This run uses the ASAP7 PDK with modified .lib files. The gates' delay, capacitance and power values were changed, so the results differ from those of the original ASAP7. The other PDK files (.lef, .gds, wire RC) are unchanged.

$ cat src/rtl/tf_exp_gen_if.sv
`default_nettype none
// ============================================================================
//  Module   : tf_exp_gen_if
//  Purpose  : Bundles the control inputs and the per-lane exponent outputs
//             of the twiddle-exponent sequencer.
//  Signals  : start     - 1-cycle pulse, begins a full sweep
//             hold      - downstream stall, freezes sequencing
//             exp       - LANES x (LOG2N-1) per-lane twiddle exponents
//             exp_valid - exp valid this cycle
//             stage     - stage index of the current beat
//             last      - final beat of final stage
//             tf_valid  - exp_valid delayed one cycle (aligned to ROM Q)
//             busy      - sweep in progress
//             done      - 1-cycle pulse after the final beat
//  Modports : master = sequencer side, slave = consumer / stimulus side
//  Revision : 1.0  initial release
// ============================================================================
interface tf_exp_gen_if #(
   parameter int LOG2N = 13,
   parameter int LANES = 8
);
   logic                            start;
   logic                            hold;
   logic [LANES-1:0][LOG2N-2:0]     exp;
   logic                            exp_valid;
   logic [3:0]                      stage;
   logic                            last;
   logic                            tf_valid;
   logic                            busy;
   logic                            done;

   modport master (
      input  start, hold,
      output exp, exp_valid, stage, last, tf_valid, busy, done
   );

   modport slave (
      output start, hold,
      input  exp, exp_valid, stage, last, tf_valid, busy, done
   );
endinterface
`default_nettype wire

$ cat src/rtl/tf_exp_gen.sv
`default_nettype none
// ============================================================================
//  Module   : tf_exp_gen
//  Purpose  : Twiddle-exponent sequencer for a radix-2 in-place FFT. Walks
//             all LOG2N stages, LANES butterflies per cycle, and issues one
//             (LOG2N-1)-bit twiddle exponent per lane for the twiddle ROM.
//  Ports    : clk   - clock, rising edge
//             rst_n - asynchronous active-low reset
//             bus   - tf_exp_gen_if.master (start/hold in; exponents,
//                     exp_valid, stage, last, tf_valid, busy, done out)
//  Revision : 1.0  initial release
// ============================================================================
module tf_exp_gen #(
   parameter int LOG2N = 13,
   parameter int LANES = 8
) (
   input  wire logic       clk,
   input  wire logic       rst_n,
   tf_exp_gen_if.master    bus
);

   localparam int c_EW = LOG2N - 1;     // exponent / butterfly-index width
   localparam int c_LW = 3;             // lane index width (8 lanes)
   localparam int c_CW = c_EW - c_LW;   // beat counter width

   localparam logic [1:0] c_S_IDLE = 2'd0;
   localparam logic [1:0] c_S_RUN  = 2'd1;
   localparam logic [1:0] c_S_FIN  = 2'd2;

   logic [1:0]                  r_state;
   logic [1:0]                  w_next;
   logic [c_CW-1:0]             r_cnt;
   logic [3:0]                  r_stg;
   logic [LANES-1:0][c_EW-1:0]  r_exp;
   logic [LANES-1:0][c_EW-1:0]  w_exp;
   logic                        r_exp_valid;
   logic [3:0]                  r_stage;
   logic                        r_last;
   logic                        r_tf_valid;
   logic                        r_done;
   logic                        w_busy;
   logic                        w_fin;
   logic                        w_issue;
   logic                        w_final;
   logic [c_EW-1:0]             w_mask;
   logic [3:0]                  w_sh;

   assign w_issue = (r_state == c_S_RUN) && !bus.hold;
   assign w_final = (r_stg == 4'(LOG2N-1)) && (r_cnt == '1);

   // At the final stage the shift pushes the 1 out of range, so the
   // subtraction wraps to all-ones: the full index passes through.
   assign w_mask  = (c_EW'(1) << r_stg) - c_EW'(1);
   assign w_sh    = 4'(c_EW) - r_stg;

   // ---------------------------------------------------------------- FSM
   always_ff @(posedge clk or negedge rst_n) begin
      if (!rst_n) r_state <= c_S_IDLE;
      else        r_state <= w_next;
   end

   always_comb begin
      w_next = r_state;
      case (r_state)
         c_S_IDLE: if (bus.start)         w_next = c_S_RUN;
         c_S_RUN:  if (w_issue && w_final) w_next = c_S_FIN;
         c_S_FIN:                          w_next = c_S_IDLE;
         default:                          w_next = c_S_IDLE;
      endcase
   end

   // FIN is entered on the same edge that presents the last beat, so busy
   // covers it and the done pulse is registered to trail the LAST beat.
   always_comb begin
      w_busy = (r_state != c_S_IDLE);
      w_fin  = (r_state == c_S_FIN);
   end

   // ------------------------------------------------------ lane exponents
   for (genvar k = 0; k < LANES; k++) begin : g_lane
      logic [c_EW-1:0] w_j;
      assign w_j      = {r_cnt, c_LW'(k)};
      assign w_exp[k] = (w_j & w_mask) << w_sh;
   end

   // ----------------------------------------------------------- datapath
   always_ff @(posedge clk or negedge rst_n) begin
      if (!rst_n) begin
         r_cnt       <= '0;
         r_stg       <= '0;
         r_exp       <= '0;
         r_exp_valid <= 1'b0;
         r_stage     <= '0;
         r_last      <= 1'b0;
         r_tf_valid  <= 1'b0;
         r_done      <= 1'b0;
      end else begin
         r_tf_valid  <= r_exp_valid;
         r_done      <= w_fin;
         r_exp_valid <= w_issue;
         if (w_issue) begin
            r_exp   <= w_exp;
            r_stage <= r_stg;
            r_last  <= w_final;
            if (w_final) begin
               r_cnt <= '0;
               r_stg <= '0;
            end else begin
               r_cnt <= r_cnt + c_CW'(1);
               if (r_cnt == '1) r_stg <= r_stg + 4'd1;
            end
         end
      end
   end

   assign bus.exp       = r_exp;
   assign bus.exp_valid = r_exp_valid;
   assign bus.stage     = r_stage;
   assign bus.last      = r_last;
   assign bus.tf_valid  = r_tf_valid;
   assign bus.busy      = w_busy;
   assign bus.done      = r_done;

endmodule
`default_nettype wire

$ cat src/flat_wrapper.sv
// flat-port wrapper written by rule: the top's interface ports become plain ports
module tf_exp_gen_flat 
#(
   parameter int LOG2N = 13,
   parameter int LANES = 8
)
  (clk, rst_n, bus_start, bus_hold, bus_exp, bus_exp_valid, bus_stage, bus_last, bus_tf_valid, bus_busy, bus_done);
  tf_exp_gen_if #(.LOG2N(LOG2N), .LANES(LANES)) bus_i ();
  input  wire logic clk;
  input  wire logic rst_n;
  input wire logic [$bits(bus_i.start)-1:0] bus_start;
  input wire logic [$bits(bus_i.hold)-1:0] bus_hold;
  output wire logic [$bits(bus_i.exp)-1:0] bus_exp;
  output wire logic [$bits(bus_i.exp_valid)-1:0] bus_exp_valid;
  output wire logic [$bits(bus_i.stage)-1:0] bus_stage;
  output wire logic [$bits(bus_i.last)-1:0] bus_last;
  output wire logic [$bits(bus_i.tf_valid)-1:0] bus_tf_valid;
  output wire logic [$bits(bus_i.busy)-1:0] bus_busy;
  output wire logic [$bits(bus_i.done)-1:0] bus_done;
  assign bus_i.start = bus_start;
  assign bus_i.hold = bus_hold;
  assign bus_exp = bus_i.exp;
  assign bus_exp_valid = bus_i.exp_valid;
  assign bus_stage = bus_i.stage;
  assign bus_last = bus_i.last;
  assign bus_tf_valid = bus_i.tf_valid;
  assign bus_busy = bus_i.busy;
  assign bus_done = bus_i.done;
  tf_exp_gen #(.LOG2N(LOG2N), .LANES(LANES)) u_core (.clk(clk), .rst_n(rst_n), .bus(bus_i));
endmodule
$ cat config.mk
export PLATFORM = asap7
export DESIGN_NAME = tf_exp_gen_flat
export DESIGN_NICKNAME = d
export VERILOG_FILES = /design/src/rtl/tf_exp_gen_if.sv /design/src/rtl/tf_exp_gen.sv /design/src/flat_wrapper.sv
export SDC_FILE = /design/constraint.sdc
export NUM_CORES = 1
export LEC_CHECK = 0
export BUFFER_PORTS_ARGS = -buffer_cell BUFx2_ASAP7_75t_R
export CORE_MARGIN = 0.5
export CORE_UTILIZATION = 50
export CORNER = WC
export CTS_CLUSTER_SIZE = 20
export DETAILED_ROUTE_END_ITERATION = 6
export PLACE_DENSITY = 0.76
export SYNTH_ARGS = -nofsm -noshare
export SYNTH_HDL_FRONTEND = slang
export SYNTH_SLANG_ARGS = --single-unit
export WC_NLDM_LIB_FILES = /design/modified/asap7sc7p5t_AO_RVT_SS_nldm_211120.lib /design/modified/asap7sc7p5t_INVBUF_RVT_SS_nldm_220122.lib /design/modified/asap7sc7p5t_OA_RVT_SS_nldm_211120.lib /design/modified/asap7sc7p5t_SIMPLE_RVT_SS_nldm_211120.lib /design/modified/asap7sc7p5t_SEQ_RVT_SS_nldm_220123.lib
$ cat constraint.sdc
# times in ps, capacitances in fF
create_clock -name clk -period 887 [get_ports clk]
set_clock_uncertainty 20 [all_clocks]
set_input_delay 177.4 -clock clk [delete_from_list [all_inputs] [get_ports clk]]
set_output_delay 177.4 -clock clk [all_outputs]
set_load 3 [all_outputs]
$ cat asap7_excerpts/config.mk
# Excerpt of asap7/config.mk
# The design's config.mk overrides what is set with ?=.
export DONT_USE_CELLS          = *x1p*_ASAP7* *xp*_ASAP7*
export DONT_USE_CELLS          += SDF* ICG*
export IO_PLACER_H             ?= M4
export IO_PLACER_V             ?= M5
export PLACE_DENSITY ?= 0.60
export MIN_ROUTING_LAYER       ?= M2
export MIN_CLK_ROUTING_LAYER   ?= M4
export MAX_ROUTING_LAYER       ?= M7
$ cat asap7_excerpts/tech.lef
# Excerpt of asap7/lef/asap7_tech_1x_201209.lef
LAYER M1
  TYPE ROUTING ;
  DIRECTION VERTICAL ;
  PITCH 0.036 ;
  WIDTH 0.018 ;
END M1
LAYER M2
  TYPE ROUTING ;
  DIRECTION HORIZONTAL ;
  WIDTH 0.018 ;
  PITCH 0.045 0.036 ;
END M2
LAYER M3
  TYPE ROUTING ;
  DIRECTION VERTICAL ;
  PITCH 0.036 ;
  WIDTH 0.018 ;
END M3
LAYER M4
  TYPE ROUTING ;
  DIRECTION HORIZONTAL ;
  PITCH 0.048 ;
  WIDTH 0.024 ;
END M4
LAYER M5
  TYPE ROUTING ;
  DIRECTION VERTICAL ;
  PITCH 0.048 ;
  WIDTH 0.024 ;
END M5
LAYER M6
  TYPE ROUTING ;
  DIRECTION HORIZONTAL ;
  PITCH 0.064 ;
  WIDTH 0.032 ;
END M6
LAYER M7
  TYPE ROUTING ;
  DIRECTION VERTICAL ;
  PITCH 0.064 ;
  WIDTH 0.032 ;
  TYPE ROUTING ;
  DIRECTION VERTICAL ;
END M7
# Excerpt of asap7/lef/asap7sc7p5t_28_R_1x_220121a.lef
SITE asap7sc7p5t
  CLASS CORE ;
  SIZE 0.054 BY 0.270 ;
END asap7sc7p5t
$ cat asap7_excerpts/setRC.tcl
# Excerpt of asap7/setRC.tcl
# kohm/um and fF/um, for estimates until the routed wires are extracted.
set_layer_rc -layer M2 -resistance 4.62311E-02 -capacitance 1.84542E-01
set_layer_rc -layer M3 -resistance 3.63251E-02 -capacitance 1.53955E-01
set_layer_rc -layer M4 -resistance 2.03083E-02 -capacitance 1.89434E-01
set_layer_rc -layer M5 -resistance 1.93005E-02 -capacitance 1.71593E-01
set_layer_rc -layer M6 -resistance 1.18619E-02 -capacitance 1.76146E-01
set_layer_rc -layer M7 -resistance 1.25311E-02 -capacitance 1.47030E-01
set_wire_rc -signal -resistance 3.23151E-02 -capacitance 1.73323E-01
set_wire_rc -clock -resistance 5.13971E-02 -capacitance 1.44549E-01
$ cat asap7_excerpts/modified/cells.lib
/* Modified .lib (not the original ASAP7 values) */
/* An excerpt, not the whole library; the values are the modified ones that the flow read. Cells:
   for some kinds of gate, the type with the most instances after synthesis (run 1). It also covers
   part of the worst setup path after layout (run 1). Delay tables are given for some arcs of that
   path, cut to the rows and columns near its slews and loads. Where several tables fit an arc's
   edges, the slowest sets its delay; tables that set no delay on this path are left out. Further
   tables are examples, with their first few index points only. Units and nominal conditions, the
   same in each file, are given once. Other cells, attributes and tables are omitted. */
/* /design/modified/asap7sc7p5t_AO_RVT_SS_nldm_211120.lib (modified) */
library (asap7sc7p5t_AO_RVT_SS_nldm_211120) {
  delay_model : table_lookup;
  capacitive_load_unit (1,ff);
  leakage_power_unit : "1pW";
  time_unit : "1ps";
  voltage_unit : "1V";
  input_threshold_pct_fall : 50;
  input_threshold_pct_rise : 50;
  nom_voltage : 0.63;
  output_threshold_pct_fall : 50;
  output_threshold_pct_rise : 50;
  slew_lower_threshold_pct_fall : 10;
  slew_lower_threshold_pct_rise : 10;
  slew_upper_threshold_pct_fall : 90;
  slew_upper_threshold_pct_rise : 90;
  lu_table_template (delay_template_7x7_x1) {
    variable_1 : input_net_transition;
    variable_2 : total_output_net_capacitance;
  }
  cell (AO21x1_ASAP7_75t_R) {
    area : 0.08748;
    leakage_power () {
      value : 2026.37;
    }
    pin (Y) {
      direction : output;
      function : "(A1 * A2) + (B)";
    }
    pin (A1) {
      direction : input;
      capacitance : 0.725453;
      rise_capacitance : 0.725453;
      fall_capacitance : 0.714955;
    }
    pin (A2) {
      direction : input;
      capacitance : 0.744835;
      rise_capacitance : 0.7445;
      fall_capacitance : 0.744835;
    }
    pin (B) {
      direction : input;
      capacitance : 0.746089;
      rise_capacitance : 0.740731;
      fall_capacitance : 0.746089;
    }
  }
  cell (AOI211x1_ASAP7_75t_R) {
    area : 0.17496;
    pin (Y) {
      direction : output;
      function : "(!A1 * !B * !C) + (!A2 * !B * !C)";
      timing () {
        related_pin : "A2";
        timing_sense : negative_unate;
        timing_type : combinational;
        cell_fall (delay_template_7x7_x1) {
          index_1 ("20, 40");
          index_2 ("0.72, 1.44");
          values ( \
            "34.7888, 43.8368", \
            "44.2233, 53.3001" \
          );
        }
      }
    }
    pin (A1) {
      direction : input;
      capacitance : 1.07263;
      rise_capacitance : 1.06897;
      fall_capacitance : 1.07263;
    }
    pin (A2) {
      direction : input;
      capacitance : 1.18844;
      rise_capacitance : 1.17504;
      fall_capacitance : 1.18844;
    }
    pin (B) {
      direction : input;
      capacitance : 1.15636;
      rise_capacitance : 1.14405;
      fall_capacitance : 1.15636;
    }
    pin (C) {
      direction : input;
      capacitance : 1.27522;
      rise_capacitance : 1.27522;
      fall_capacitance : 1.2712;
    }
  }
}
/* /design/modified/asap7sc7p5t_INVBUF_RVT_SS_nldm_220122.lib (modified) */
library (asap7sc7p5t_INVBUF_RVT_SS_nldm_211120) {
  lu_table_template (delay_template_7x7_x1) {
    variable_1 : input_net_transition;
    variable_2 : total_output_net_capacitance;
  }
  power_lut_template (power_template_7x7_x1) {
    variable_1 : input_transition_time;
    variable_2 : total_output_net_capacitance;
  }
  cell (BUFx2_ASAP7_75t_R) {
    area : 0.0729;
    leakage_power () {
      value : 2451.67;
    }
    pin (Y) {
      direction : output;
      function : "A";
      internal_power () {
        related_pin : "A";
        rise_power (power_template_7x7_x1) {
          index_1 ("5, 10");
          index_2 ("1.44, 2.88");
          values ( \
            "0.0670977, 0.0701538", \
            "0.0661701, 0.0691238" \
          );
        }
      }
    }
    pin (A) {
      direction : input;
      capacitance : 0.59767;
      rise_capacitance : 0.59767;
      fall_capacitance : 0.597522;
    }
  }
  cell (BUFx3_ASAP7_75t_R) {
    area : 0.08748;
    pin (Y) {
      direction : output;
      function : "A";
      timing () {
        related_pin : "A";
        timing_sense : positive_unate;
        timing_type : combinational;
        cell_rise (delay_template_7x7_x1) {
          index_1 ("160, 320");
          index_2 ("11.52, 23.04");
          values ( \
            "122.463, 160.046", \
            "152.015, 189.179" \
          );
        }
      }
    }
    pin (A) {
      direction : input;
      capacitance : 0.693494;
      rise_capacitance : 0.693434;
      fall_capacitance : 0.693494;
    }
  }
  cell (INVx1_ASAP7_75t_R) {
    area : 0.04374;
    leakage_power () {
      value : 1004.16;
    }
    pin (Y) {
      direction : output;
      function : "!A";
      timing () {
        related_pin : "A";
        timing_sense : negative_unate;
        timing_type : combinational;
        cell_rise (delay_template_7x7_x1) {
          index_1 ("5, 10");
          index_2 ("0.72, 1.44");
          values ( \
            "10.3335, 15.2082", \
            "12.1737, 17.0821" \
          );
        }
      }
      internal_power () {
        related_pin : "A";
        rise_power (power_template_7x7_x1) {
          index_1 ("5, 10, 20");
          index_2 ("0.72, 1.44, 2.88");
          values ( \
            "0.0767027, 0.0778868, 0.0787286", \
            "0.0745101, 0.0761978, 0.0771901", \
            "0.0719977, 0.0731646, 0.074408" \
          );
        }
      }
    }
    pin (A) {
      direction : input;
      capacitance : 0.682944;
      rise_capacitance : 0.682944;
      fall_capacitance : 0.682172;
    }
  }
}
/* /design/modified/asap7sc7p5t_OA_RVT_SS_nldm_211120.lib (modified) */
library (asap7sc7p5t_OA_RVT_SS_nldm_211120) {
  lu_table_template (delay_template_7x7_x1) {
    variable_1 : input_net_transition;
    variable_2 : total_output_net_capacitance;
  }
  cell (OA211x2_ASAP7_75t_R) {
    area : 0.11664;
    pin (Y) {
      direction : output;
      function : "(A1 * B * C) + (A2 * B * C)";
      timing () {
        related_pin : "B";
        timing_sense : positive_unate;
        timing_type : combinational;
        when : "(A1 * A2 * C)";
        cell_fall (delay_template_7x7_x1) {
          index_1 ("20, 40, 80, 160");
          index_2 ("1.44, 2.88");
          values ( \
            "80.6001, 89.3119", \
            "90.4343, 99.1402", \
            "111.716, 120.192", \
            "147.763, 157.088" \
          );
        }
      }
    }
    pin (A1) {
      direction : input;
      capacitance : 0.520396;
      rise_capacitance : 0.517562;
      fall_capacitance : 0.520396;
    }
    pin (A2) {
      direction : input;
      capacitance : 0.553613;
      rise_capacitance : 0.553613;
      fall_capacitance : 0.553096;
    }
    pin (B) {
      direction : input;
      capacitance : 0.419683;
      rise_capacitance : 0.419683;
      fall_capacitance : 0.413925;
    }
    pin (C) {
      direction : input;
      capacitance : 0.431429;
      rise_capacitance : 0.431429;
      fall_capacitance : 0.423509;
    }
  }
  cell (OA21x2_ASAP7_75t_R) {
    area : 0.10206;
    leakage_power () {
      value : 5690.15;
    }
    pin (Y) {
      direction : output;
      function : "(A1 * B) + (A2 * B)";
    }
    pin (A1) {
      direction : input;
      capacitance : 0.589956;
      rise_capacitance : 0.584581;
      fall_capacitance : 0.589956;
    }
    pin (A2) {
      direction : input;
      capacitance : 0.624363;
      rise_capacitance : 0.624363;
      fall_capacitance : 0.623467;
    }
    pin (B) {
      direction : input;
      capacitance : 0.611349;
      rise_capacitance : 0.611349;
      fall_capacitance : 0.604379;
    }
  }
}
/* /design/modified/asap7sc7p5t_SIMPLE_RVT_SS_nldm_211120.lib (modified) */
library (asap7sc7p5t_SIMPLE_RVT_SS_nldm_211120) {
  lu_table_template (delay_template_7x7_x1) {
    variable_1 : input_net_transition;
    variable_2 : total_output_net_capacitance;
  }
  cell (AND2x2_ASAP7_75t_R) {
    area : 0.08748;
    leakage_power () {
      value : 5081.53;
    }
    pin (Y) {
      direction : output;
      function : "(A * B)";
      timing () {
        related_pin : "A";
        timing_sense : positive_unate;
        timing_type : combinational;
        cell_rise (delay_template_7x7_x1) {
          index_1 ("5, 10");
          index_2 ("1.44, 2.88");
          values ( \
            "45.0472, 54.0797", \
            "47.3173, 56.3453" \
          );
        }
      }
    }
    pin (A) {
      direction : input;
      capacitance : 0.56832;
      rise_capacitance : 0.56832;
      fall_capacitance : 0.555186;
    }
    pin (B) {
      direction : input;
      capacitance : 0.622793;
      rise_capacitance : 0.622158;
      fall_capacitance : 0.622793;
    }
  }
  cell (NAND2x1_ASAP7_75t_R) {
    area : 0.08748;
    leakage_power () {
      value : 1897.01;
    }
    pin (Y) {
      direction : output;
      function : "(!A) + (!B)";
      timing () {
        related_pin : "A";
        timing_sense : negative_unate;
        timing_type : combinational;
        cell_rise (delay_template_7x7_x1) {
          index_1 ("5, 10, 20");
          index_2 ("0.72, 1.44");
          values ( \
            "18.2664, 24.0584", \
            "20.2728, 26.1146", \
            "24.5899, 30.3962" \
          );
        }
      }
    }
    pin (A) {
      direction : input;
      capacitance : 0.869405;
      rise_capacitance : 0.869405;
      fall_capacitance : 0.838875;
    }
    pin (B) {
      direction : input;
      capacitance : 0.868977;
      rise_capacitance : 0.868891;
      fall_capacitance : 0.868977;
    }
  }
  cell (NOR2x1_ASAP7_75t_R) {
    area : 0.08748;
    leakage_power () {
      value : 3557.15;
    }
    pin (Y) {
      direction : output;
      function : "(!A * !B)";
      timing () {
        related_pin : "A";
        timing_sense : negative_unate;
        timing_type : combinational;
        cell_rise (delay_template_7x7_x1) {
          index_1 ("5, 10, 20");
          index_2 ("0.72, 1.44");
          values ( \
            "12.4108, 16.5494", \
            "13.8634, 18.0326", \
            "16.378, 20.5784" \
          );
        }
      }
    }
    pin (A) {
      direction : input;
      capacitance : 1.33509;
      rise_capacitance : 1.29659;
      fall_capacitance : 1.33509;
    }
    pin (B) {
      direction : input;
      capacitance : 1.35703;
      rise_capacitance : 1.35703;
      fall_capacitance : 1.35458;
    }
  }
  cell (OR3x1_ASAP7_75t_R) {
    area : 0.08748;
    leakage_power () {
      value : 1718.49;
    }
    pin (Y) {
      direction : output;
      function : "(A) + (B) + (C)";
      timing () {
        related_pin : "A";
        timing_sense : positive_unate;
        timing_type : combinational;
        cell_rise (delay_template_7x7_x1) {
          index_1 ("5, 10");
          index_2 ("0.72, 1.44");
          values ( \
            "16.3632, 20.5085", \
            "17.8466, 22.0124" \
          );
        }
      }
    }
    pin (A) {
      direction : input;
      capacitance : 0.686474;
      rise_capacitance : 0.686474;
      fall_capacitance : 0.685549;
    }
    pin (B) {
      direction : input;
      capacitance : 0.638629;
      rise_capacitance : 0.630386;
      fall_capacitance : 0.638629;
    }
    pin (C) {
      direction : input;
      capacitance : 0.63928;
      rise_capacitance : 0.628112;
      fall_capacitance : 0.63928;
    }
  }
  cell (TIEHIx1_ASAP7_75t_R) {
    area : 0.04374;
    leakage_power () {
      value : 1.96362;
    }
    pin (H) {
      direction : output;
      function : "1";
    }
  }
  cell (XNOR2x2_ASAP7_75t_R) {
    area : 0.16038;
    leakage_power () {
      value : 5969.53;
    }
    pin (Y) {
      direction : output;
      function : "(A * B) + (!A * !B)";
    }
    pin (A) {
      direction : input;
      capacitance : 1.18187;
      rise_capacitance : 1.1808;
      fall_capacitance : 1.18187;
    }
    pin (B) {
      direction : input;
      capacitance : 1.12502;
      rise_capacitance : 1.12502;
      fall_capacitance : 1.01348;
    }
  }
  cell (XOR2x1_ASAP7_75t_R) {
    area : 0.17496;
    pin (Y) {
      direction : output;
      function : "(A * !B) + (!A * B)";
      timing () {
        related_pin : "A";
        timing_sense : positive_unate;
        timing_type : combinational;
        when : "!B";
        cell_rise (delay_template_7x7_x1) {
          index_1 ("40, 80, 160");
          index_2 ("0.72, 1.44, 2.88");
          values ( \
            "45.3926, 51.5566, 63.4285", \
            "56.4013, 62.5491, 74.3664", \
            "71.7104, 77.8639, 89.5896" \
          );
        }
      }
    }
    pin (A) {
      direction : input;
      capacitance : 1.84393;
      rise_capacitance : 1.84393;
      fall_capacitance : 1.82256;
    }
    pin (B) {
      direction : input;
      capacitance : 1.854;
      rise_capacitance : 1.854;
      fall_capacitance : 1.79322;
    }
  }
}
/* /design/modified/asap7sc7p5t_SEQ_RVT_SS_nldm_220123.lib (modified) */
library (asap7sc7p5t_SEQ_RVT_SS_nldm_220123) {
  lu_table_template (delay_template_7x7) {
    variable_1 : input_net_transition;
    variable_2 : total_output_net_capacitance;
  }
  power_lut_template (passive_power_template_7x1) {
    variable_1 : input_transition_time;
  }
  cell (DFFASRHQNx1_ASAP7_75t_R) {
    area : 0.37908;
    leakage_power () {
      value : 5566.1;
    }
    pin (QN) {
      direction : output;
      function : "IQN";
      timing () {
        related_pin : "CLK";
        timing_sense : non_unate;
        timing_type : rising_edge;
        cell_rise (delay_template_7x7) {
          index_1 ("20, 40, 80, 160");
          index_2 ("5.76, 11.52, 23.04");
          values ( \
            "174.887, 229.195, 333.145", \
            "184.584, 238.98, 343.05", \
            "199.847, 254.229, 358.278", \
            "221.402, 275.783, 379.8" \
          );
        }
      }
    }
    pin (CLK) {
      direction : input;
      capacitance : 0.407943;
      rise_capacitance : 0.407943;
      fall_capacitance : 0.407392;
      internal_power () {
        when : "(!D * !RESETN * !SETN * !QN)";
        rise_power (passive_power_template_7x1) {
          index_1 ("5, 10");
          values ( \
            "0.110379, 0.109562" \
          );
        }
      }
    }
    pin (D) {
      direction : input;
      capacitance : 0.496142;
      rise_capacitance : 0.496142;
      fall_capacitance : 0.490391;
    }
    pin (RESETN) {
      direction : input;
      capacitance : 0.661783;
      rise_capacitance : 0.661783;
      fall_capacitance : 0.659002;
    }
    pin (SETN) {
      direction : input;
      capacitance : 0.964825;
      rise_capacitance : 0.964825;
      fall_capacitance : 0.964346;
    }
    ff (IQN,IQNN) {
      clear : "!SETN";
      clocked_on : "CLK";
      next_state : "!D";
      preset : "!RESETN";
    }
  }
}
Results with the modified .lib:
# [Word-level counts from Yosys, hierarchy flattened]
# Index checks and enable logic that the tools add are counted.
[word_totals] inputBits=4 ff_bits=119 output_inout_bits=105
[op_classes] n_reduce_logical=9 n_shift=9 n_bitwise=8 n_addsub=4 muxes=6 n_eq_ne=6
[ops] op="bitwise AND 12 bit" n=8
[ops] op="left shift 12 x 4 -> 12 bit" n=8
[ops] op="left shift 1 x 4 -> 12 bit, first input constant" n=1
[ops] op="subtractor 12 x 2 -> 12 bit, second input constant" n=1
[ops] op="adder 9 x 1 -> 9 bit, second input constant" n=1
[ops] op="equality test 9 bit, second input constant" n=1
[ops] op="two-way mux 9 bit" n=1
[ops] op="two-way mux 4 bit" n=2
[ops] op="adder 4 x 1 -> 4 bit, second input constant" n=1
[ops] op="equality test 4 bit, second input constant" n=1
[ops] op="two-way mux 2 bit" n=2
[ops] op="inequality test 2 bit, second input constant" n=2
[ops] op="one-hot mux 2 bit (2 select lines)" n=1
[ops] op="AND reduction 2 bit" n=2
[ops] op="nonzero test 2 bit" n=2
[ops] op="subtractor 4 bit, first input constant" n=1
[ops] op="logical AND 1 bit" n=3
[ops] op="equality test 2 x 1 -> 1 bit, second input constant" n=1
[ops] op="equality test 2 bit, second input constant" n=1
[ops] op="zero test 2 bit" n=1
[ops] op="zero test 1 bit" n=1

# [Longest topological paths before layout]
# Gate-level depths: netlist (run 1).
[logic_depth] depth_word=5 mapped_depth=9 depth_no_buf=7

# [Least setup slack after synthesis (run 1)]
# No wires, ideal clock.
[synth_timing] path_kind="register to register" start="register u_core.r_stg[0]" end="register u_core.r_exp, in the netlist u_core.bus.exp[70]" setup_ps=60.3 path_stages_with_launch=9 t_required_ps=806.7 arrival_time_ps=663.5 period_less_slack_ps=743.8 slack_ps=143.2 cell_sequence="DFFASRHQNx1 -> BUFx6f -> NOR2x2 -> AND3x1 -> AOI211x1 -> OA22x2 -> BUFx6f -> OA211x2 -> AOI21x1"
[synth_between] elab_chain_cells=4 elab_cells_between_ends=5 classes_between="2 x add/sub; 2 x shift; 1 x bitwise"
[synth_rtl] item="start, declared" line="tf_exp_gen.sv:33" text="logic [3:0] r_stg;"
[synth_rtl] item="start signal, assigned" line="tf_exp_gen.sv:110" text="if (r_cnt == '1) r_stg <= r_stg + 4'd1;"
[synth_rtl] item="left shift 1 x 4 -> 12 bit" line="tf_exp_gen.sv:53" text="assign w_mask = (c_EW'(1) << r_stg) - c_EW'(1);"
[synth_rtl] item="subtractor 12 x 2 -> 12 bit" line="tf_exp_gen.sv:53"
[synth_rtl] item="bitwise AND 12 bit" line="tf_exp_gen.sv:83" text="assign w_exp[k] = (w_j & w_mask) << w_sh;"
[synth_rtl] item="left shift 12 x 4 -> 12 bit *" line="tf_exp_gen.sv:83"
[synth_rtl] item="end signal, assigned" line="tf_exp_gen.sv:102" text="r_exp <= w_exp;"
[synth_rtl] item="end, declared" line="tf_exp_gen.sv:34" text="logic [LANES-1:0][c_EW-1:0] r_exp;"
# Every way passes the cells marked *; elsewhere a longest branch is shown, timed or not.
# A chain may end at the register's enable or synchronous reset.

# [Worst setup path after layout (run 1)]
[layout_timing] start="register u_core.r_stg[0]" end="register u_core.r_exp, in the netlist u_core.bus.exp[22]"
# The elaborated chain is that of the path after synthesis.

# [The excerpt's cells in the synthesized netlist (run 1)]
[synth_cells_by_type] lib_cell="INVx1" n=103 total_area_um2=4.505
[synth_cells_by_type] lib_cell="DFFASRHQNx1" n=102 total_area_um2=38.666
[synth_cells_by_type] lib_cell="BUFx2" n=42 total_area_um2=3.062
[synth_cells_by_type] lib_cell="NAND2x1" n=35 total_area_um2=3.062
[synth_cells_by_type] lib_cell="AO21x1" n=26 total_area_um2=2.274
[synth_cells_by_type] lib_cell="OR3x1" n=22 total_area_um2=1.925
[synth_cells_by_type] lib_cell="OA21x2" n=21 total_area_um2=2.143
[synth_cells_by_type] lib_cell="AND2x2" n=19 total_area_um2=1.662
[synth_cells_by_type] lib_cell="OA211x2" n=8 total_area_um2=0.933
[synth_cells_by_type] lib_cell="XNOR2x2" n=7 total_area_um2=1.123
[synth_cells_by_type] lib_cell="NOR2x1" n=7 total_area_um2=0.612
[synth_cells_by_type] lib_cell="BUFx3" n=4 total_area_um2=0.350
[synth_cells_by_type] lib_cell="AOI211x1" n=3 total_area_um2=0.525
[synth_cells_by_type] lib_cell="XOR2x1" n=1 total_area_um2=0.175
[synth_cells_by_type] lib_cell="TIEHIx1" n=1 total_area_um2=0.044
[synth_cells_by_type] lib_cell="other types (24)" n=136 total_area_um2=16.942
[synth_cells_by_type] lib_cell="total" n=537 total_area_um2=78.003

# [Worst setup path after layout (run 1), arc by arc]
# With extracted wires. A load is pins plus wire; the timer also models wire resistance, so a delay can differ from the table's value at that load.
[layout_path_start] path_kind="register to register" launch_clk_at_ps=157.7
[layout_arcs] lib_cell="DFFASRHQNx1" arc="CLK to QN" edges="rise to rise" wire_delay_in_ps=0.0 input_transition_ps=62.8 fanout=8 output_load_fF=8.42 cell_delay_ps=217.9
[layout_arcs] lib_cell="BUFx3" arc="A to Y" edges="rise to rise" wire_delay_in_ps=0.7 input_transition_ps=198.7 fanout=17 output_load_fF=15.51 cell_delay_ps=141.3
[layout_arcs] lib_cell="XOR2x1" arc="A to Y" edges="rise to rise" wire_delay_in_ps=2.4 input_transition_ps=128.6 fanout=1 output_load_fF=0.49 cell_delay_ps=63.7
[layout_arcs] lib_cell="OA211x2" arc="C to Y" edges="rise to rise" wire_delay_in_ps=0.0 input_transition_ps=42.8 fanout=1 output_load_fF=1.28 cell_delay_ps=65.2
[layout_arcs] lib_cell="AOI211x1" arc="A2 to Y" edges="rise to fall" wire_delay_in_ps=0.1 input_transition_ps=33.8 fanout=2 output_load_fF=1.42 cell_delay_ps=50.1
[layout_arcs] lib_cell="OA22x2" arc="A2 to Y" edges="fall to fall" wire_delay_in_ps=0.1 input_transition_ps=65.3 fanout=8 output_load_fF=8.23 cell_delay_ps=105.9
[layout_arcs] lib_cell="OA211x2" arc="B to Y" edges="fall to fall" wire_delay_in_ps=1.3 input_transition_ps=76.7 fanout=1 output_load_fF=1.58 cell_delay_ps=110.7
[layout_arcs] lib_cell="AOI21x1" arc="B to Y" edges="fall to rise" wire_delay_in_ps=0.1 input_transition_ps=35.0 fanout=1 output_load_fF=0.59 cell_delay_ps=30.5
[layout_capture] arrival_time_ps=947.8 t_required_ps=977.4 slack_ps=29.6

Results with the modified .lib:
==> run summary, run 1 <==
The flow ran to the end, and the final reports show no timing, DRC or antenna violations. From synthesis to final layout, the design area changed by 19.0%. The area share of xor/xnor cells in the synthesized design works out to 2.49%. After layout, the design draws a total of 0.382 mW.

Setup violations remaining at the end of the flow were counted as 0. The startpoint identified for the worst register-to-register timing path is u_core.r_stg[0]$_DFFE_PN0P_. The count of pins over their slew limit was 0. The run gives 90.9 sq um as the placed standard-cell area.

Smallest setup slack after layout: 29.6 ps. The cell at the root of the clock tree was BUFx4_ASAP7_75t_R. Along the worst path, the maximum fanout reaches 17.

The tools report the wire length the detailed router placed on M2 as 568 um. TritonCTS created 9 clock buffers. Buffers added to address setup during post-CTS repair amount to 0. In this run the tightest slew margin relative to its limit is 36.7%. Port buffering added 101 buffers. For the number of resized instances in the post-cts repair step, the log shows 0. The tools report the total number of vias as 5621. The run gives 5100 as the number of global-route vias before repair. Internal power comes to 0.162 mW. The count of non-filler cells in the finished layout was 827; the final instance area was 92.8 sq um. TritonCTS built the clock tree.

The sequential share of the synthesized area is 49.6%, and the setup total negative slack is 0 ps. For this configuration, the core starts out at a cell density of 50.6%. Summed over all nets, the half-perimeter wirelength after detailed placement is 1220 um. The power density over cell area is 4120 mW/mm^2. The all-layer global routing usage was 11.3%.

For the worst-skew pair later-pin latency, the log shows 159 ps. The number of cells after detailed placement came out at 810. The tools report the quantity of hold-fixing buffers added after cts as 1.

In this run the standard cell core region covers 154 sq um. The die height was 13.5 um; the clock-pin transition on the worst setup and hold timing paths was 63 ps. The total of flip-flops plus latches after synthesis is 102, and the synthesized netlist cell count is 537.

Across the VDD grid, the largest voltage drop is 1030 uV. Final number of hold-violating endpoints: 0. The final design utilization was 60.2%; the number of violations of the max-capacitance limit was 0. The total I/O pin count was 109. The critical path data required time is 977 ps, and the proportion of total power due to net switching is 57.2%.

The logs give 102 for the sink count of the clock tree and 12.5% for the clock share of power. For the M3 routed wirelength, the log shows 809 um. The dominant combinational cell family by area after synthesis is compound AO/OA/AOI/OAI gates.

The floorplan die width was 13.5 um; the hold slack was 34.6 ps. The detail route stage leaves a number of antenna-violating nets equal to 0. Per report_power, the combinational group accounts for 57.8% of the total. The remaining global-route overflow was 0; the M4 layer wire length in the routed design was 182 um. The maximum clock frequency was 1.17 GHz. The DRC violations left was 0. Classification of the worst setup path: flip-flop to flip-flop.

A synthesized cell averages 0.145 sq um. The number of antenna diodes in the final layout is 0. The number of vias per cell after detailed routing is 6.80, and the floorplan die area is 182 sq um. Count of yosys warnings during synthesis: 1.

At the placement stage, the worst setup path has a slack of 47.8 ps. The global-route wire length before repair was 2590 um; the largest net degree at the start of global routing was 55. At the pin with the least slew margin, the transition time is 203 ps.

STA classifies the critical path endpoint as a flip-flop. For the data arrival time at the worst-slack endpoint, the log shows 948 ps. The type of element launching the critical path was a flip-flop. The classification of the worst-slack hold path was input pin to async pin. The worst path needs 857 ps of the cycle, external delays included. Summing the areas of all and, or, nand and nor instances in the mapped netlist gives 14.9% of the synthesized area. The floorplan has 46 rows. The critical path starts at u_core.r_stg[0]$_DFFE_PN0P_. The synthesized netlist occupies a cell area of 78.0 sq um. The detailed-routing iteration count for the pre-antenna-repair pass was 4.

Cell leakage power: 1290 nW. The switching power was 0.219 mW. Setup repair after global routing left no endpoint under its margin. Summing the areas of all compound-gate instances in the mapped netlist gives 21.9% of the synthesized area.

After Yosys synthesis, full adders, half adders and majority gates account for 0% of the synthesized area. The final routed wire length divided by cell count works out to 1.95 um. The detailed router finished its first iteration with 189 violations.

Fraction of layout instances using a drive strength above 1: 30.6%. The sequential fraction of design power is 29.6%, and the number of unique standard cell types used by synthesis is 39. In the finished design, the share of the clock period the worst path needs comes to 96.7%.

The H-tree was split into 3 levels. After detailed routing, the total wire length is 1610 um. For the count of nets after finishing, the log shows 734.

The congestion estimate from routability-driven global placement came to 0.599. The clock passes through at most 2 buffers.
[Yosys cell counts]
cell type	count	area share [%]
OA33x2_ASAP7_75t_R	1	0.19
XOR2x1_ASAP7_75t_R	1	0.22
NOR2x2_ASAP7_75t_R	1	0.19
DFFASRHQNx1_ASAP7_75t_R	102	50
OA211x2_ASAP7_75t_R	8	1.2
BUFx6f_ASAP7_75t_R	4	0.75
AND4x1_ASAP7_75t_R	5	0.65
OR4x1_ASAP7_75t_R	8	1.0
AO21x1_ASAP7_75t_R	26	2.9
AND2x4_ASAP7_75t_R	3	0.56
AND3x1_ASAP7_75t_R	10	1.1
TIELOx1_ASAP7_75t_R	1	0.056
NOR2x1_ASAP7_75t_R	7	0.79
AO221x1_ASAP7_75t_R	12	2.2
NOR3x1_ASAP7_75t_R	1	0.21
OAI21x1_ASAP7_75t_R	11	1.6
INVx1_ASAP7_75t_R	103	5.8
OR3x1_ASAP7_75t_R	22	2.5
BUFx3_ASAP7_75t_R	4	0.45
AOI22x1_ASAP7_75t_R	19	3.6
OA21x2_ASAP7_75t_R	21	2.7
OR5x1_ASAP7_75t_R	1	0.15
XOR2x2_ASAP7_75t_R	4	0.82
AND2x2_ASAP7_75t_R	19	2.1
XNOR2x2_ASAP7_75t_R	7	1.4
TIEHIx1_ASAP7_75t_R	1	0.056
AOI21x1_ASAP7_75t_R	13	1.9
BUFx2_ASAP7_75t_R	42	3.9
OR2x2_ASAP7_75t_R	13	1.5
AOI221x1_ASAP7_75t_R	1	0.26
BUFx4f_ASAP7_75t_R	1	0.15
OA222x2_ASAP7_75t_R	2	0.45
AO32x1_ASAP7_75t_R	9	1.3
OAI22x1_ASAP7_75t_R	10	1.9
NAND2x2_ASAP7_75t_R	1	0.19
NAND2x1_ASAP7_75t_R	35	3.9
AOI211x1_ASAP7_75t_R	3	0.67
AO22x1_ASAP7_75t_R	3	0.50
OA22x2_ASAP7_75t_R	2	0.37
[cells in the final DEF (no fill, tap or decap), drive strengths merged, types with 9 or more instances in the layout]
| cell | instances |
|---|---|
| AO221 | 12 |
| AOI22 | 19 |
| INV | 106 |
| OA21 | 21 |
| AOI21 | 13 |
| TIEHI | 102 |
| AO21 | 26 |
| NAND2 | 36 |
| AND2 | 22 |
| AO32 | 9 |
| DFFASRHQN | 102 |
| AND3 | 10 |
| OR2 | 13 |
| OR3 | 22 |
| BUF | 139 |
| OAI21 | 11 |
| OAI22 | 10 |
[registers in the layout, summed over array words and instances (netlist names)]
name / count
u_core.bus.tf_valid: 1
u_core.r_state: 2
u_core.r_cnt: 9
u_core.bus.stage: 4
u_core.bus.done: 1
u_core.r_stg: 4
u_core.bus.exp_valid: 1
u_core.bus.exp: 79
u_core.bus.last: 1
[final timing paths]
kind                                                        to  slack, ps  cells past startpoint
worst max-delay path            u_core.bus.exp[22]$_DFFE_PN0P_         30                      7
worst min-delay path            u_core.bus.exp[21]$_DFFE_PN0P_         35                      2
worst max register to register  u_core.bus.exp[22]$_DFFE_PN0P_         30                      7
worst min register to register   u_core.bus.tf_valid$_DFF_PN0_         80                      1
max in group asynchronous          u_core.r_cnt[3]$_DFFE_PN0P_        554                      3
min in group clk                 u_core.r_state[0]$_DFFE_PN0P_         59                      2
[power groups by stage]
stage | clock network [mW] | registers [mW] | logic, mW
after floorplan | 0 | 0.108 | 0.178
after CTS | 0.0483 | 0.113 | 0.221
after detailed placement | 0 | 0.115 | 0.221
final | 0.0478 | 0.113 | 0.221
after global placement | 0 | 0.114 | 0.218
after global routing | 0.0516 | 0.116 | 0.233
[cells by family after synthesis]
| group | Yosys count |
|---|---|
| other cells | 2 |
| xor+xnor | 12 |
| buf+inv | 154 |
| compound gates | 141 |
| simple gates | 126 |
| flops | 102 |
[worst max-delay path: stages (launching register included)]
cell and delay [ps]:
DFFASRHQNx1_ASAP7_75t_R 218, BUFx3_ASAP7_75t_R 141, XOR2x1_ASAP7_75t_R 64, OA211x2_ASAP7_75t_R 65, AOI211x1_ASAP7_75t_R 50, OA22x2_ASAP7_75t_R 106
OA211x2_ASAP7_75t_R 111, AOI21x1_ASAP7_75t_R 31
[cell type report]
type                    instances  area (sq um)
clock buffers                  13          1.60
clock inverters                 3         0.219
fillers                       843          61.5
inverters                     103          4.53
multi-input cells             279          30.6
flip-flops and latches        102          38.7
well taps                      92          2.68
tie cells                     109          4.77
repair buffers                126          9.70
[metal layers]
metal  GRT usage, %  vias to the layer above  part of all wire, %
M1                -                     2035                    -
M2             27.4                     3101                   35
M3             21.9                      411                   50
M4             3.19                       74                   11
M5             3.09                        0                  3.3
M6                0                        0                    0
M7                0                        -                    0
(Power assumes the default switching activity.)
==> inputs of run 2 (changes only) <==
CORE_MARGIN = 1   (was 0.5)
REMOVE_ABC_BUFFERS = 1   (was unset)
Results with the modified .lib:
==> run summary, run 2 (synthesized netlist as in run 1, its figures left out) <==
The final instance area is 92.3 sq um (-0.49%), and the sink count of the clock tree is 102 (unchanged). Classification of the worst setup path: flip-flop to flip-flop. For the worst-case headroom to the max-slew limit, the log shows 26.1% (-11 points). Family with the most delay on the worst path: compound AO/OA/AOI/OAI gates. Delay of the slowest cell on the worst path: 166 ps (-52 ps). The run gives 64 (+16%) as the largest net degree at the start of global routing. The logs give 127 (-33%) for the DRC marker count from the first detailed-route iteration and 0 (unchanged) for the number of violations of the max-capacitance limit. The fraction of layout instances using a drive strength above 1 came out at 29.9% (-0.67 points). The final number of hold-violating endpoints is 0 (unchanged), and the final weighted congestion in routability-driven placement is 0.623 (+4.0%). Total I/O pin count: 109 (unchanged). The beginning of the worst register-to-register path is u_core.r_stg[0]$_DFFE_PN0P_.

The type of element launching the critical path was a flip-flop. The logs give 979 ps (+2 ps) for the critical path data required time and 0 (unchanged) for the number of nets still failing antenna checks after routing. The logs give 51.7% (+1.1 points) for the starting utilization of the core area and 0 (unchanged) for the number of resized instances in the post-cts repair step. The most critical setup path has its startpoint at u_core.r_stg[0]$_DFFE_PN0P_.

The number of H-tree branching levels came out at 3 (unchanged). Placement row count: 45 (-2.2%). The DRC violations left was 0 (unchanged); the largest vdd supply drop was 1150 uV (+12%). The final period utilization works out to 92.6% (-4.1 points).

The flow ran to the end, and the final reports show no timing, DRC or antenna violations. The critical path buffer and inverter count came out at 2 (+1). Cell at the root of the clock tree: BUFx4_ASAP7_75t_R. The library cell used most frequently in the layout, excluding fill and tap cells, is BUFx2_ASAP7_75t_R.

The logs give 2 (unchanged) for the largest buffer count on any clock path and 5031 (-1.4%) for the number of global-route vias before repair. The remaining global-route overflow came out at 0 (unchanged). The run gives 1 (unchanged) as the quantity of hold-fixing buffers added after cts. The run gives 727 (-0.95%) as the count of nets after finishing. Walking the worst path, the cells encountered are BUFx6f -> INVx1 -> OR4x1 -> AND2x2 -> AOI211x1 -> AOI21x1 -> OAI22x1.

Die height: 14.5 um (+7.4%). The critical path endpoint category was a flip-flop. The highest fanout seen on the critical path works out to 25 (+8).

The clock-pin transition on the worst setup and hold timing paths works out to 65 ps (+2 ps). The floorplan die width came out at 14.5 um (+7.4%). The power density over cell area works out to 4130 mW/mm^2 (+0.27%).

Maximum clock frequency: 1.22 GHz (+4.4%). The routed wire length is 1630 um (+1.1%), and the shortest period the worst path allows is 821 ps (-36.3 ps). The floorplan die area is 210 sq um (+15%), and the hold slack is 37.3 ps (+2.71 ps). The number of buffers created by CTS was 9 (unchanged). The area of the core came out at 151 sq um (-2.2%).

The actual slew at the worst max-slew pin is 236 ps (+33.8 ps), and the number of failing setup endpoints in the final timing report is 0 (unchanged). The half-perimeter wire length after detailed placement was 1220 um (about the same); the post-CTS setup-driven buffer insertion count was 0 (unchanged). The cell leakage power was 1270 nW (-1.0%).

The run gives 914 ps (-34 ps) as the data arrival time at the worst-slack endpoint. The number of port buffers is 101 (unchanged), and the count of pins over their slew limit is 0 (unchanged). The overall power after layout is 0.381 mW (-0.21%), and the total number of vias is 5634 (+0.23%). The number of antenna repair diodes came out at 0 (unchanged). The logs give 2590 um (-0.27%) for the global-route wire length before repair and 65.9 ps (+36.3 ps) for the smallest setup slack after layout. The final routed wire length divided by cell count was 1.99 um (+2.2%); the placed standard-cell area was 90.4 sq um (-0.53%). The synthesis-to-layout area growth was 18.4%. The number of vias per cell after detailed routing is 6.89 (+1.3%), and the number of flip-flops under the largest register name is 79 (unchanged).

The run gives 9.54% (-1.7 points) as the all-layer global routing usage. The library cells used most frequently in the layout, excluding fill and tap cells, are BUFx2_ASAP7_75t_R, INVx1_ASAP7_75t_R, DFFASRHQNx1_ASAP7_75t_R, TIEHIx1_ASAP7_75t_R, NAND2x1_ASAP7_75t_R. Worst-skew pair later-pin latency: 159 ps (about the same). Setup repair after global routing left no endpoint under its margin.

For the detailed-routing iteration count for the pre-antenna-repair pass, the log shows 4 (unchanged). For the pre-CTS setup slack, the log shows 91.8 ps (+44.0 ps). Standard cell with the maximum stage delay on the critical path: DFFASRHQNx1_ASAP7_75t_R.

TritonCTS built the clock tree. In this run the worst hold path is classified as input pin to async pin.
-- run 2: cell count changes in the layout (fill, tap and decap cells not counted), sizes merged --
cell,change
INV,-1
BUF,-6
-- run 2: worst paths after layout --
path                                             endpoint  slack, ps  cells past startpoint
max                        u_core.bus.exp[43]$_DFFE_PN0P_         66                      7
min                         u_core.bus.tf_valid$_DFF_PN0_         37                      2
max reg2reg                u_core.bus.exp[43]$_DFFE_PN0P_         66                      7
min reg2reg                 u_core.bus.tf_valid$_DFF_PN0_         79                      1
max in group asynchronous  u_core.bus.exp[57]$_DFFE_PN0P_        553                      3
min in group clk            u_core.r_state[0]$_DFFE_PN0P_         54                      2
-- run 2: power by group --
part           total, mW  leakage (nW)  internal (mW)  switching [mW]
sequential         0.113           338         0.0792          0.0330
clock             0.0481          42.4         0.0142          0.0338
combinational      0.221           891         0.0687           0.151
-- run 2: metal layers --
metal / vias to the layer above / track usage, % / wire length (um)
M1: 2020 / - / -
M2: 3151 / 21.7 / 585
M3: 383 / 18.9 / 808
M4: 76 / 3.11 / 166
M5: 2 / 3.12 / 68
M6: 2 / 0 / 0
M7: - / 0 / 1
-- run 2: final cells by class --
cell class	instances	area [sq um]
sequential	102	38.7
timing repair buffer	119	9.27
fill	779	58.6
multi-input combinational	279	30.6
inverter	103	4.53
tap	90	2.62
clock buffer	14	1.69
tie	109	4.77
clock inverter	2	0.160
-- run 2: worst reg2reg max path: cells and delay by family, from the launching register on --
| kind | cells | stage delay [ps] |
|---|---|---|
| compound gates | 3 | 245 |
| buf+inv | 2 | 214 |
| flops | 1 | 166 |
| simple gates | 2 | 131 |
-- run 2: per-stage QoR --
stage | util (%) | TNS, ps | std cells
floorplan | - | -57511 | 593
global placement | 59.9 | 0 | 801
detailed placement | 59.9 | 0 | 801
CTS | 61.2 | 0 | 818
global route | 61.2 | 0 | 818
finish | 61.2 | 0 | 818
==> inputs of run 3 (changes only) <==
--- a/config.mk
+++ b/config.mk
@@ -10,5 +10,4 @@
 export CORE_UTILIZATION = 50
 export CORNER = WC
-export CTS_CLUSTER_SIZE = 20
 export DETAILED_ROUTE_END_ITERATION = 6
 export PLACE_DENSITY = 0.76
==> constraint.sdc (replaced) <==
# times in ps, capacitances in fF
create_clock -name clk -period 887 [get_ports clk]
set_clock_uncertainty 20 [all_clocks]
set_input_delay 88.7 -clock clk [delete_from_list [all_inputs] [get_ports clk]]
set_output_delay 88.7 -clock clk [all_outputs]
set_load 3 [all_outputs]
Results with the modified .lib:
==> run summary, run 3 (synthesized netlist as in run 1, its figures left out) <==
The flow ran to the end, and the final reports show no timing, DRC or antenna violations. The delay of the slowest cell on the worst path is 168 ps (+2 ps). The tools report the placement row count as 45 (unchanged). The number of nets still failing antenna checks after routing is 0 (unchanged), and the fraction of layout instances using a drive strength above 1 is 30.1% (+0.19 points). In this run the worst setup path begins at u_core.r_stg[0]$_DFFE_PN0P_.

In this run the worst setup path terminates at u_core.bus.exp[32]$_DFFE_PN0P_. The run gives 177 um (+6.6%) as the M4 layer wire length in the routed design. Highest fanout seen on the critical path: 24 (-4.0%). The largest buffer count on any clock path is 2 (unchanged).

The final period utilization works out to 92.7% (+0.13 points). The logs give 2650 um (+2.6%) for the global-route wire length before repair and 599 um (+2.4%) for the wire length the detailed router placed on M2. The type of element launching the critical path is a flip-flop. The detailed-routing iteration count for the pre-antenna-repair pass is 4 (unchanged), and the cell leakage power is 1260 nW (-1.1%).

The worst-skew pair later-pin latency is 159 ps (about the same), and the critical path data required time is 976 ps (-3 ps). Final weighted congestion in routability-driven placement: 0.625 (+0.42%). The cell depth of the worst flop-to-flop path is 7 (unchanged), and the count of pins over their slew limit is 0 (unchanged). Total I/O pin count: 109 (unchanged). The worst hold path belongs to the class input pin to flip-flop. The run gives 9.73% (+0.19 points) as the all-layer global routing usage. The tools report the startpoint of the tightest hold check path as bus_start. The number of port buffers was 101 (unchanged); the number of buffers created by CTS was 9 (unchanged).

The number of failing setup endpoints in the final timing report is 0 (unchanged), and the shortest period the worst path allows is 822 ps (+1.16 ps). The logs give 0 (unchanged) for the number of violations of the max-capacitance limit and 151 sq um (unchanged) for the area of the core. The sink count of the clock tree came out at 102 (unchanged). The power density over cell area was 4100 mW/mm^2 (-0.77%).

The die height works out to 14.5 um (unchanged). The critical path in this run is classified as flip-flop to flip-flop. The actual slew at the worst max-slew pin works out to 230 ps (-6.53 ps).

The floorplan die width was 14.5 um (unchanged); the quantity of hold-fixing buffers added after cts was 4 (+3). The routed wire length was 1670 um (+2.6%). For the count of non-filler cells in the finished layout, the log shows 820 (+0.24%).

The largest vdd supply drop is 1120 uV (-2.8%), and the number of flip-flops under the largest register name is 79 (unchanged). For the remaining global-route overflow, the log shows 0 (unchanged). The run gives 0 (unchanged) as the final number of hold-violating endpoints. The number of vias per cell after detailed routing was 6.91 (+0.30%).

The tools report the total number of vias as 5665 (+0.55%). Leaving out fill and tap cells, the most frequent cell in the layout is BUFx2_ASAP7_75t_R. In this run the critical register-to-register path is captured at u_core.bus.exp[32]$_DFFE_PN0P_. The top cell types in the final layout, fill and taps aside, are BUFx2_ASAP7_75t_R, INVx1_ASAP7_75t_R, DFFASRHQNx1_ASAP7_75t_R, TIEHIx1_ASAP7_75t_R, NAND2x1_ASAP7_75t_R. The DRC violations left came out at 0 (unchanged).

The root buffer cell chosen for the clock tree is BUFx4_ASAP7_75t_R. Count of nets after finishing: 729 (+0.28%). The synthesis-to-layout area growth is 18.0%, and the floorplan die area is 210 sq um (unchanged). Maximum clock frequency: 1.22 GHz (-0.14%). Half-perimeter wire length after detailed placement: 1240 um (+1.6%). The tools report the number of global-route vias before repair as 5240 (+4.2%).

The number of H-tree branching levels came out at 3 (unchanged). The logs give 799 (-0.25%) for the number of cells after detailed placement and 0 ps (unchanged) for the setup total negative slack. The number of antenna repair diodes is 0 (unchanged). TritonCTS built the clock tree. The worst setup path is captured at a flip-flop. Standard cell with the maximum stage delay on the critical path: DFFASRHQNx1_ASAP7_75t_R. The largest net degree at the start of global routing is 68 (+6.3%), and the setup slack of the most critical reg-to-reg path is 65 ps (about the same). For the DRC marker count from the first detailed-route iteration, the log shows 164 (+29%). The beginning of the worst register-to-register path was u_core.r_stg[0]$_DFFE_PN0P_. The data arrival time at the worst-slack endpoint is 912 ps (-2 ps).

The clock-pin transition on the worst setup and hold timing paths is 61 ps (-4 ps), and the worst-case headroom to the max-slew limit is 28.2% (+2.0 points). The tools report the post-CTS setup-driven buffer insertion count as 0 (unchanged). The signal on the critical path passes through BUFx5 -> INVx1 -> NAND2x1 -> OA222x2 -> AO21x1 -> AND2x4 -> AOI22x1. The M3 routed wirelength is 822 um (+1.7%). Hold slack: 11.7 ps (-25.6 ps).

The final routed wire length divided by cell count came out at 2.04 um (+2.3%). Setup repair after global routing left no endpoint under its margin. The tools report the starting utilization of the core area as 51.7% (unchanged).
## run 3: changes by cell type in the layout (fill, tap and decap cells not counted), sizes merged
| cell | before | now |
|---|---|---|
| INV | 105 | 106 |
| BUF | 133 | 134 |
## run 3: metal layers
metal,up-vias,global-route usage (%),share of wire (%)
M2,3147,22.3,36
M5,0,3.73,4.4
M6,0,0,0
M3,409,19.1,49
M7,-,0,0
M4,84,2.72,11
M1,2025,-,-
## run 3: worst min path at each step
stage	end	cells past startpoint	slack, ps
final	u_core.r_state[0]$_DFFE_PN0P_	3	12
after global routing	u_core.r_state[0]$_DFFE_PN0P_	3	1
after CTS	u_core.bus.exp_valid$_DFF_PN0_	3	0.3
after detailed placement	u_core.bus.tf_valid$_DFF_PN0_	1	82
after global placement	u_core.bus.tf_valid$_DFF_PN0_	1	81
after floorplan	u_core.bus.done$_DFF_PN0_	0	29
## run 3: critical path, delay by kind of cell, from the launching register on
family | cells | cell delay [ps]
compound gates | 3 | 199
buf+inv | 2 | 242
simple gates | 2 | 140
flops | 1 | 168
## run 3: through the flow
step / util (%) / cell area [sq um] / power [mW] / setup slack [ps]
finish: 61.0 / 92.0 / 0.377 / 64.7
global route: 61.0 / 92.0 / 0.395 / 35.7
CTS: 60.9 / 92.0 / 0.378 / 71.5
detailed placement: 59.7 / 90.0 / 0.335 / 82.9
global placement: 59.7 / 90.0 / 0.331 / 100
floorplan: - / 78.6 / 0.283 / -876
## run 3: final cells by class
type,count,area [sq um]
Tie cell,109,4.77
Sequential cell,102,38.7
Inverter,103,4.53
Timing Repair Buffer,121,9.26
Clock buffer,13,1.37
Clock inverter,3,0.175
Fill cell,793,58.9
Multi-Input combinational cell,279,30.6
Tap cell,90,2.62
## run 3: power breakdown
part | leakage (nW) | switching [mW] | internal (mW) | total [mW]
Combinational | 887 | 0.152 | 0.0687 | 0.222
Sequential | 338 | 0.0328 | 0.0792 | 0.112
Clock | 32.7 | 0.0322 | 0.0110 | 0.0432
